$ cat src/rtl/sd_seq_check.sv
// sd_seq_check: srdy/drdy consumer that applies a drdy pattern and checks a +1 data sequence
// Ports:
//   clk, reset               rising-edge clock, asynchronous active-high reset
//   c_srdy, c_data, c_drdy   upstream handshake; c_drdy is registered
//   drdy_pat                 backpressure pattern, bit i = ready in slot i
//   expected                 next expected word
//   ok_cnt, err_cnt          saturating match / mismatch counters
//   err, err_exp, err_got    sticky first-error flag and captured values
module sd_seq_check #(
  parameter int width   = 8,
  parameter int pat_dep = 8,
  parameter int cnt_w   = 16,
  parameter int startup = 10
) (
  input  logic               clk,
  input  logic               reset,
  input  logic               c_srdy,
  output logic               c_drdy,
  input  logic [width-1:0]   c_data,
  input  logic [pat_dep-1:0] drdy_pat,
  output logic [width-1:0]   expected,
  output logic [cnt_w-1:0]   ok_cnt,
  output logic [cnt_w-1:0]   err_cnt,
  output logic               err,
  output logic [width-1:0]   err_exp,
  output logic [width-1:0]   err_got
);
  localparam int PW = pat_dep > 1 ? $clog2(pat_dep) : 1;
  typedef enum logic [1:0] {ST_STARTUP, ST_SYNC, ST_CHECK} state_t;
  state_t           r_state, w_next;
  logic [7:0]       r_scnt;
  logic [PW-1:0]    r_ppos;
  logic             r_drdy, r_err;
  logic [width-1:0] r_exp, r_err_exp, r_err_got;
  logic [cnt_w-1:0] r_ok, r_errc;
  logic             w_xfer, w_run, w_good, w_done;
  assign w_xfer = c_srdy & r_drdy;
  assign w_done = r_scnt == 8'(startup);
  // the pattern starts on the same edge STARTUP ends, so slot 0 appears startup+1 edges after release
  assign w_run  = r_state != ST_STARTUP || w_done;
  // the first word seen in SYNC is taken as the sequence seed
  assign w_good = r_state == ST_SYNC || c_data == r_exp;
  always_comb begin
    w_next = r_state;
    if (r_state == ST_STARTUP && w_done) w_next = ST_SYNC;
    else if (r_state == ST_SYNC && w_xfer) w_next = ST_CHECK;
  end
  always_ff @(posedge clk or posedge reset)
    if (reset) r_state <= ST_STARTUP;
    else r_state <= w_next;
  always_ff @(posedge clk or posedge reset) begin
    if (reset) begin
      r_scnt    <= '0;
      r_ppos    <= '0;
      r_drdy    <= 1'b0;
      r_exp     <= '0;
      r_ok      <= '0;
      r_errc    <= '0;
      r_err     <= 1'b0;
      r_err_exp <= '0;
      r_err_got <= '0;
    end else begin
      if (r_state == ST_STARTUP && !w_done) r_scnt <= r_scnt + 8'd1;
      if (w_run) begin
        r_drdy <= drdy_pat[r_ppos];
        r_ppos <= r_ppos == PW'(pat_dep - 1) ? '0 : r_ppos + PW'(1);
      end
      if (w_xfer && r_state != ST_STARTUP) begin
        // match or mismatch, the stream resynchronises to the word just received
        r_exp <= c_data + width'(1);
        if (w_good) r_ok <= r_ok + cnt_w'(r_ok != '1);
        else begin
          r_errc <= r_errc + cnt_w'(r_errc != '1);
          if (!r_err) begin
            r_err     <= 1'b1;
            r_err_exp <= r_exp;
            r_err_got <= c_data;
          end
        end
      end
    end
  end
  assign c_drdy   = r_drdy;
  assign expected = r_exp;
  assign ok_cnt   = r_ok;
  assign err_cnt  = r_errc;
  assign err      = r_err;
  assign err_exp  = r_err_exp;
  assign err_got  = r_err_got;
endmodule

$ cat config.mk
export PLATFORM = ihp-sg13g2
export DESIGN_NAME = sd_seq_check
export DESIGN_NICKNAME = d
export VERILOG_FILES = /design/src/rtl/sd_seq_check.sv
export SDC_FILE = /design/constraint.sdc
export NUM_CORES = 1
export LEC_CHECK = 0
export ABC_AREA = 1
export BUFFER_PORTS_ARGS = -buffer_cell sg13g2_buf_2
export CAP_MARGIN = 15
export CORE_ASPECT_RATIO = 0.9
export CORE_MARGIN = 30
export CORE_UTILIZATION = 29
export DETAILED_ROUTE_END_ITERATION = 12
export GPL_TIMING_DRIVEN = 0
export HOLD_SLACK_MARGIN = 0.15
export PLACE_DENSITY = 0.56
export SYNTH_ARGS = -nofsm -noshare
export SYNTH_HDL_FRONTEND = slang
export SYNTH_SLANG_ARGS = --single-unit
$ cat constraint.sdc
create_clock -name clk -period 2.6 [get_ports clk]
set_input_delay 0.26 -clock clk [delete_from_list [all_inputs] [get_ports clk]]
set_output_delay 0.26 -clock clk [all_outputs]
set_load 0.02 [all_outputs]
==> results_dict.tcl, run 1 <==
set metrics [dict create \
    run_status "complete, but fails checks" \
    violations "max-fanout violations" \
    fin_worst_skew_ns 0.0104 \
    ir_worst_vdd_v 0.0125 \
    initial_core_util 0.297 \
    ys_ff_latch 71 \
    drt-total-wl_um 13000 \
    synth_compound_area_frac 0.0872 \
    drv_cap 0 \
    drv_fanout 1 \
    cts_sinks 71 \
    p_comb_frac 0.104 \
    p_per_area_nw_per_um2 422 \
    p_clk_frac 0.397 \
    ys_types 28 \
    cts_hold_buf 2 \
    synth-simple-area-share 0.216 \
    fillers 1333 \
    clock_latency_ns 0.30 \
    critPathCaptureType "register" \
    rsz0062_at_grt "false" \
    setup_viol 0 \
    synth_comb_area_leader "simple AND/OR/NAND/NOR gates" \
    gr-total-overflow 0 \
    syn_nets 393 \
    switching_power_mw 0.655 \
    min_period_over_period 0.726 \
    p_seq_frac 0.499 \
    num_io_pins 77 \
    p_sw_frac 0.197 \
    yosysWarnings 1 \
    dr.pass1.iters 4 \
    design_area_um2 7870 \
    tightestPinTransition_ns 0.286 \
    place.gp.congestion 0.523 \
    taps 0 \
    yosys.area_share.xor_xnor 0.0770 \
    maxSlewViolCount 0 \
    ys_seq_area_frac 0.559 \
    die_h_um 199 \
    cts-root-buf "buf_8" \
    syn2layout_area_growth_pct 26.4 \
    timing.fmax_mhz 529 \
    muxShareOfSynthArea 0 \
    die_w_um 214 \
    die_area_um2 42700 \
    syn-cell-area_um2 6220 \
    post_drt_wl_per_cell_um 26.3 \
    hpwl_um 10300 \
    viasPerCell 5.57 \
    drtAntennaViolNets 0 \
    fin_nets 506 \
    drc_errors 0 \
    vias 2753 \
    grt_use_total 0.0419 \
    n_antenna_cell 0 \
    clk_pin_slew_worst_paths_ns 0.03 \
    start_kind "input port" \
    first_iter_violations 122 \
    antenna_found_initial 0 \
    drive_above_1_share 0.247 \
    cp_max_fo 8 \
    cp.required_ns 2.77 \
    postSynthCellCount 374 \
    worstSetupPathType "in2reg" \
    rows 36 \
    cp.arrival_ns 2.06 \
    hold_path.class "in2reg" \
    coreArea_um2 21000 \
    htreeDepth 4 \
    grt_pass1_wl_um 19900 \
    cts_inserted_buffers 17 \
    max-clock-path-buffers 2 \
    postCtsSetupBuffers 0 \
    cts_tree "built" \
    cts_resized 0 \
    post_synth.cell_area_avg_um2 16.6 \
    finalSetupTns_ns 0 \
    grt_pass1_vias 3025 \
    port_buffers 76 \
    leakage_nw 864 \
    placed_area_um2 7020 \
    final.min_clock_period_ns 1.89 \
    final-hold-violation-count 0 \
    max_slew_margin 0.886 \
    internal-power_mw 2.67 \
    grt_start_max_net_pins 17 \
]
[power by group through the flow]
stage	combinational (mW)	clock, mW	sequential [mW]
finish	0.344	1.32	1.66
detailed placement	0.351	0	1.67
CTS	0.355	1.34	1.66
floorplan	0.131	0	1.73
global route	0.382	1.39	1.68
global placement	0.346	0	1.68
[logic make-up (layout without fill, tap and decap cells)]
logic type | count (synthesis) | count (layout)
AOI/OAI and AO/OA | 51 | 51
xor gates and xnor gates | 33 | 33
and+or+nand+nor | 162 | 162
DFF | 71 | 71
buffers and inverters | 57 | 177
[routing by layer]
layer	wire length (um)	GRT usage
Metal4	82	0
Metal5	0	0
Metal2	6230	0.0912
Metal3	6710	0.0774
[area by class of cell]
cell class | instances | area (um2) | share of cell area
clock inverter | 9 | 49.0 | 0.00623
clock buffer | 17 | 749 | 0.0952
timing repair buffer | 94 | 847 | 0.108
inverter | 53 | 303 | 0.0385
multi-input combinational | 246 | 2360 | 0.300
sequential | 71 | 3480 | 0.442
buffer | 4 | 78.0 | 0.00991
[layout by cell type (no fill, tap or decap), drive strengths merged]
| cell type | n |
|---|---|
| a21o | 1 |
| a21oi | 27 |
| a221oi | 1 |
| a22oi | 3 |
| and2 | 2 |
| buf | 112 |
| dfrbpq | 71 |
| dlygate4sd3 | 3 |
| inv | 62 |
| nand2 | 59 |
| nand2b | 3 |
| nand3 | 18 |
| nand3b | 2 |
| nand4 | 6 |
| nor2 | 48 |
| nor2b | 11 |
| nor3 | 9 |
| nor4 | 3 |
| o21ai | 19 |
| or2 | 1 |
| xnor2 | 24 |
| xor2 | 9 |
[per-stage QoR]
step	util	cells	power (mW)	hold WS, ns	setup WS [ns]
detailed placement	0.335	465	2.03	0.271	0.722
finish	0.375	494	3.32	0.178	0.711
global route	0.375	494	3.45	0.154	0.556
CTS	0.375	493	3.36	0.159	0.653
floorplan	-	374	1.86	0.256	0.894
global placement	0.330	450	2.02	0.267	0.271
[synthesized netlist by cell type, drive strengths merged]
cell | instances | area, um2
dfrbpq | 71 | 3480
a21o | 1 | 12.7
nand3 | 18 | 163
xnor2 | 24 | 348
o21ai | 19 | 172
nor2 | 48 | 367
nor3 | 9 | 96.2
and2 | 2 | 18.1
nand2b | 3 | 27.2
or2 | 1 | 9.07
xor2 | 9 | 131
a22oi | 3 | 32.5
inv | 53 | 303
nand2 | 59 | 439
nand3b | 2 | 25.4
nor4 | 3 | 32.7
nor2b | 11 | 99.8
nand4 | 6 | 65.3
a221oi | 1 | 14.5
buf | 4 | 78.0
a21oi | 27 | 310
[worst max-delay path, stage by stage]
cell	delay, ns
dlygate4sd3_1	0.38
buf_2	0.10
inv_4	0.04
nand2_1	0.05
o21ai_1	0.04
nor3_1	0.06
nand2_1	0.09
nand2_2	0.09
nor2_2	0.20
inv_4	0.09
nor2_2	0.18
buf_8	0.13
buf_1	0.25
a21oi_2	0.11
[final timing paths]
kind                           start         end  slack [ns]  depth (start not counted)
hold reg to reg            r_scnt[7]   r_scnt[7]        0.28                          1
setup reg to reg              c_drdy  err_exp[1]        0.91                          9
max in group asynchronous      reset  ok_cnt[10]        1.61                          5
hold / removal             c_data[1]  err_got[1]        0.18                          3
setup / recovery           c_data[7]  err_exp[1]        0.71                         14
min in group asynchronous      reset  ok_cnt[13]        0.41                          3
[sequential cells by signal, summed over array words and instances (netlist names), 2 cells and up]
| register | flops |
|---|---|
| r_state | 2 |
| r_scnt | 8 |
| expected | 8 |
| err_exp | 8 |
| err_cnt | 16 |
| err_got | 8 |
| ok_cnt | 16 |
| r_ppos | 3 |
Note: power is estimated with default switching activity, not from simulation.
==> run 2: changes to the inputs <==
--- a/config.mk
+++ b/config.mk
@@ -5,7 +5,7 @@
 export SDC_FILE = /design/constraint.sdc
 export NUM_CORES = 1
 export LEC_CHECK = 0
-export ABC_AREA = 1
+export ABC_AREA = 0
 export BUFFER_PORTS_ARGS = -buffer_cell sg13g2_buf_2
 export CAP_MARGIN = 15
 export CORE_ASPECT_RATIO = 0.9
==> constraint.sdc (replaced) <==
create_clock -name clk -period 1.8 [get_ports clk]
set_input_delay 0.18 -clock clk [delete_from_list [all_inputs] [get_ports clk]]
set_output_delay 0.18 -clock clk [all_outputs]
set_load 0.02 [all_outputs]
==> run 2 against run 1 <==
Compared with the run above: the flow still finishes with violations (max-fanout violations); setup slack worse by 0.57 ns; die area shrank 3.2%; wire length shrank 8.2%; area after synthesis fell by 4.4%; critical path type unchanged.
==> results_dict.tcl, run 2 <==
set metrics [dict create \
    cts_tree "built" \
    r2r-end "err_exp[0]" \
    maxSlewViolCount 0 \
    cp.arrival_ns 1.82 \
    preCtsSetupSlack_ns 0.222 \
    layout.cells.most_common "buf_2" \
    min_to "r_state[0]" \
    run_status "complete, but fails checks" \
    drc_errors 0 \
    clk_pin_slew_worst_paths_ns 0.03 \
    leakage_nw 819 \
    rows 35 \
    rrSetupSlack_ns 0.30 \
    gr-total-overflow 0 \
    cp.required_ns 1.97 \
    tightestPinTransition_ns 0.321 \
    netlist_top_cells_area "dfrbpq_1, xnor2_1, mux2_1" \
    syn-cell-area_um2 5950 \
    num_io_pins 77 \
    grt_pass1_vias 2548 \
    violations "max-fanout violations" \
    critPathCaptureType "register" \
    first_iter_violations 92 \
    syn2layout_area_growth_pct 29.3 \
    max_slew_margin 0.872 \
    die_area_um2 41300 \
    fin_nets 424 \
    placed_area_um2 6760 \
    post_synth.cell_area_avg_um2 20.9 \
    timing.fmax_mhz 604 \
    drive_above_1_share 0.245 \
    synth_top_area_frac 0.585 \
    cp_max_fo 8 \
    reg2reg_from "expected[7]" \
    drv_fanout 1 \
    final.min_clock_period_ns 1.65 \
    post_drt_wl_per_cell_um 29.0 \
    hpwl_um 9480 \
    die_w_um 211 \
    cts-root-buf "buf_8" \
    synthFlopType "dfrbpq_1" \
    grt_use_total 0.0387 \
    die_h_um 196 \
    ys_seq_area_frac 0.585 \
    fin_hold_ws_ns 0.179 \
    port_buffers 76 \
    p_per_area_nw_per_um2 777 \
    antenna_found_initial 0 \
    min_path_cells 4 \
    grt_pass1_wl_um 17900 \
    fillers 1211 \
    vias 2414 \
    place_inst 378 \
    start_kind "input port" \
    max-clock-path-buffers 2 \
    worstSetupPathType "in2reg" \
    yosysTopAreaCell "dfrbpq_1" \
    viasPerCell 5.86 \
    instances_no_fill 412 \
    final-hold-violation-count 0 \
    htreeDepth 4 \
    postSynthCellCount 285 \
    ys_types 29 \
    finalPower_mw 5.97 \
    drv_cap 0 \
    setup_viol 0 \
    fin_ws_ns 0.145 \
    synth_commonest_cells "dfrbpq_1, xnor2_1, nand2_1" \
    initial_core_util 0.299 \
    coreArea_um2 19900 \
    dr.pass1.iters 4 \
    ir_worst_vdd_v 0.0105 \
    final_cell_mix "buf_2, dfrbpq_1, xnor2_1" \
    hold_path.class "in2reg" \
    cts_inserted_buffers 17 \
    hold_path_startpoint "c_srdy" \
    drtAntennaViolNets 0 \
    clock_latency_ns 0.29 \
    cts_sinks 71 \
    finalSetupTns_ns 0 \
    design_area_um2 7690 \
    yosysWarnings 1 \
    r2r_cells 7 \
    drt-total-wl_um 12000 \
    syn_nets 304 \
    synth.most_common_cell "dfrbpq_1" \
    ys_ff_latch 71 \
    place.gp.congestion 0.537 \
    n_antenna_cell 0 \
    fin_worst_skew_ns 0.0102 \
    rsz0062_at_grt "false" \
    grt_start_max_net_pins 17 \
    cts_resized 0 \
    taps 0 \
    final_util 0.387 \
    min_period_over_period 0.919 \
    postCtsSetupBuffers 0 \
]
[run 2: report_power, final]
| group | switching [mW] | internal (mW) | total, mW |
|---|---|---|---|
| Combinational | 0.580 | 0.505 | 1.09 |
| Sequential | 0.259 | 2.74 | 3.00 |
| Clock | 0.547 | 1.34 | 1.89 |
[run 2: final cells by class]
| class | count | area, um2 | share of cell area |
|---|---|---|---|
| buffer | 8 | 105 | 0.0137 |
| timing repair buffer | 101 | 943 | 0.123 |
| sequential | 71 | 3480 | 0.452 |
| clock inverter | 9 | 49.0 | 0.00637 |
| clock buffer | 17 | 749 | 0.0975 |
| inverter | 8 | 43.5 | 0.00566 |
| multi-input combinational | 198 | 2320 | 0.302 |
[run 2: timing repair]
item                                   CTS  global route
setup endpoints to repair                0             0
hold buffers                             8             0
endpoints found under the hold margin   14             0
[run 2: per-layer routing]
layer	share of wire	vias up	GRT usage	routed length, um
Metal1	-	1303	-	-
Metal4	0.0046	2	0	55
Metal3	0.48	23	0.0682	5730
Metal2	0.52	1086	0.0886	6160
Metal5	0.00050	-	0	6
[run 2: cell families after synthesis]
family | Yosys count | synth area share
flip-flops | 71 | 0.585
AO/OA/AOI/OAI | 26 | 0.0421
AND/OR/NAND/NOR | 103 | 0.162
XOR/XNOR | 51 | 0.124
buffers and inverters | 16 | 0.0250
multiplexers | 18 | 0.0619
[run 2: worst max-delay path by stage]
stage / startpoint / to / slack, ns / cells after the start
global placement: reset / expected[7] / -0.37 / 2
detailed placement: c_data[5] / err_got[2] / 0.22 / 8
CTS: c_data[5] / err_exp[0] / 0.13 / 9
floorplan: reset / c_drdy / 0.17 / 1
finish: c_data[5] / err_exp[0] / 0.15 / 9
global route: c_data[5] / err_got[0] / 0.04 / 9
[run 2: worst max-delay path: stages]
cell,delay [ns]
dlygate4sd3_1,0.36
buf_2,0.11
xor2_1,0.13
or4_1,0.24
o21ai_1,0.10
buf_2,0.18
buf_8,0.11
buf_1,0.20
mux2_1,0.21
==> run 3: changes to the inputs <==
--- a/config.mk
+++ b/config.mk
@@ -14,6 +14,7 @@
 export DETAILED_ROUTE_END_ITERATION = 12
 export GPL_TIMING_DRIVEN = 0
 export HOLD_SLACK_MARGIN = 0.15
+export MAX_ROUTING_LAYER = Metal4
 export PLACE_DENSITY = 0.56
 export SYNTH_ARGS = -nofsm -noshare
 export SYNTH_HDL_FRONTEND = slang
==> run 3 against run 2 <==
Compared with the run above: sequential power is essentially flat; critical path type unchanged; highest routed layer is now Metal4; clock-buffer cell count is the same; clock power is essentially flat; wire length shrank 0.18%; the flow still finishes with violations (max-fanout violations).
==> results_dict.tcl, run 3 (synthesized netlist as in run 2, its figures left out) <==
set metrics [dict create \
    initial_core_util 0.299 \
    cp.required_ns 1.97 \
    syn2layout_area_growth_pct 29.3 \
    final.min_clock_period_ns 1.66 \
    timing.fmax_mhz 603 \
    num_io_pins 77 \
    drc_errors 0 \
    gr-total-overflow 0 \
    clk_pin_slew_worst_paths_ns 0.03 \
    cts_sinks 71 \
    post_drt_wl_per_cell_um 29.0 \
    grt_pass1_vias 2562 \
    worstSetupPathType "in2reg" \
    setup_viol 0 \
    cts_resized 0 \
    rows 35 \
    max_slew_margin 0.868 \
    htreeDepth 4 \
    clock_latency_ns 0.29 \
    layout.cells.most_common "buf_2" \
    grt_use_metal2 0.0886 \
    fin_ws_ns 0.142 \
    cts_inserted_buffers 17 \
    hold_path.class "in2reg" \
    dr.pass1.iters 4 \
    finalSetupTns_ns 0 \
    design_area_um2 7690 \
    drv_fanout 1 \
    drt-total-wl_um 11900 \
    drtAntennaViolNets 0 \
    place.gp.congestion 0.667 \
    min_period_over_period 0.921 \
    first_iter_violations 96 \
    hpwl_um 9480 \
    leakage_nw 819 \
    cts-root-buf "buf_8" \
    violations "max-fanout violations" \
    max-clock-path-buffers 2 \
    cts_tree "built" \
    cp.arrival_ns 1.82 \
    rsz0062_at_grt "false" \
    port_buffers 76 \
    tightestPinTransition_ns 0.331 \
    start_kind "input port" \
    die_area_um2 41300 \
    metal3_usage 0.0683 \
    grt_util_metal4 0 \
    coreArea_um2 19900 \
    fin_hold_ws_ns 0.167 \
    finalPower_mw 5.97 \
    grt_use_total 0.0536 \
    busiest_layer "Metal2" \
    fin_nets 424 \
    placed_area_um2 6760 \
    drv_cap 0 \
    grt_pass1_wl_um 18000 \
    ir_worst_vdd_v 0.0105 \
    die_w_um 211 \
    antenna_found_initial 0 \
    cp_max_fo 8 \
    n_antenna_cell 0 \
    viasPerCell 5.83 \
    final-hold-violation-count 0 \
    final_cell_mix "buf_2, dfrbpq_1, xnor2_1" \
    vias 2402 \
    grt_start_max_net_pins 17 \
    die_h_um 196 \
    drive_above_1_share 0.245 \
    p_per_area_nw_per_um2 777 \
    taps 0 \
    preCtsSetupSlack_ns 0.222 \
    maxSlewViolCount 0 \
    run_status "complete, but fails checks" \
    fin_worst_skew_ns 0.00865 \
    critPathCaptureType "register" \
]
run 3: cell counts in the layout (fill, tap and decap cells not counted):
No cell type changed its count.
run 3: layout make-up:
type / count / area (um2)
Clock buffer: 17 / 749
Buffer: 8 / 105
Clock inverter: 9 / 49.0
Inverter: 8 / 43.5
Sequential cell: 71 / 3480
Fill cell: 1211 / 12200
Timing Repair Buffer: 101 / 943
Multi-Input combinational cell: 198 / 2320
run 3: where the power goes:
part	internal [mW]	switching, mW
registers	2.74	0.259
logic	0.505	0.579
clock network	1.34	0.548
run 3: metrics by stage:
step	std cells	util
after global placement	361	0.334
after detailed placement	378	0.340
final	412	0.387
after CTS	412	0.387
after global routing	412	0.387
after floorplan	285	-
run 3: layer usage:
metal   vias to the layer above  wire length [um]
Metal5                        -                 0
Metal4                        0                76
Metal3                       21              5730
Metal2                     1078              6130
Metal1                     1303                 -
run 3: worst paths after layout:
check	depth (start not counted)	start	to	slack, ns
max in group asynchronous	5	reset	err_cnt[6]	1.00
min in group asynchronous	4	reset	err_got[0]	0.42
hold reg to reg	1	r_scnt[7]	r_scnt[7]	0.28
setup reg to reg	7	expected[7]	err_exp[0]	0.29
setup / recovery	9	c_data[5]	err_exp[0]	0.14
hold / removal	4	c_srdy	r_state[0]	0.17
run 3: repair_timing:
item	in CTS	in global routing
endpoints found under the hold margin	14	0
endpoints found under the setup margin	0	0
hold buffers	8	0
setup buffers	0	0
run 3: worst max-delay path, stage by stage:
cell and delay [ns]:
dlygate4sd3_1 0.36, buf_2 0.11, xor2_1 0.13, or4_1 0.24
o21ai_1 0.10, buf_2 0.18, buf_8 0.11, buf_1 0.20
mux2_1 0.21
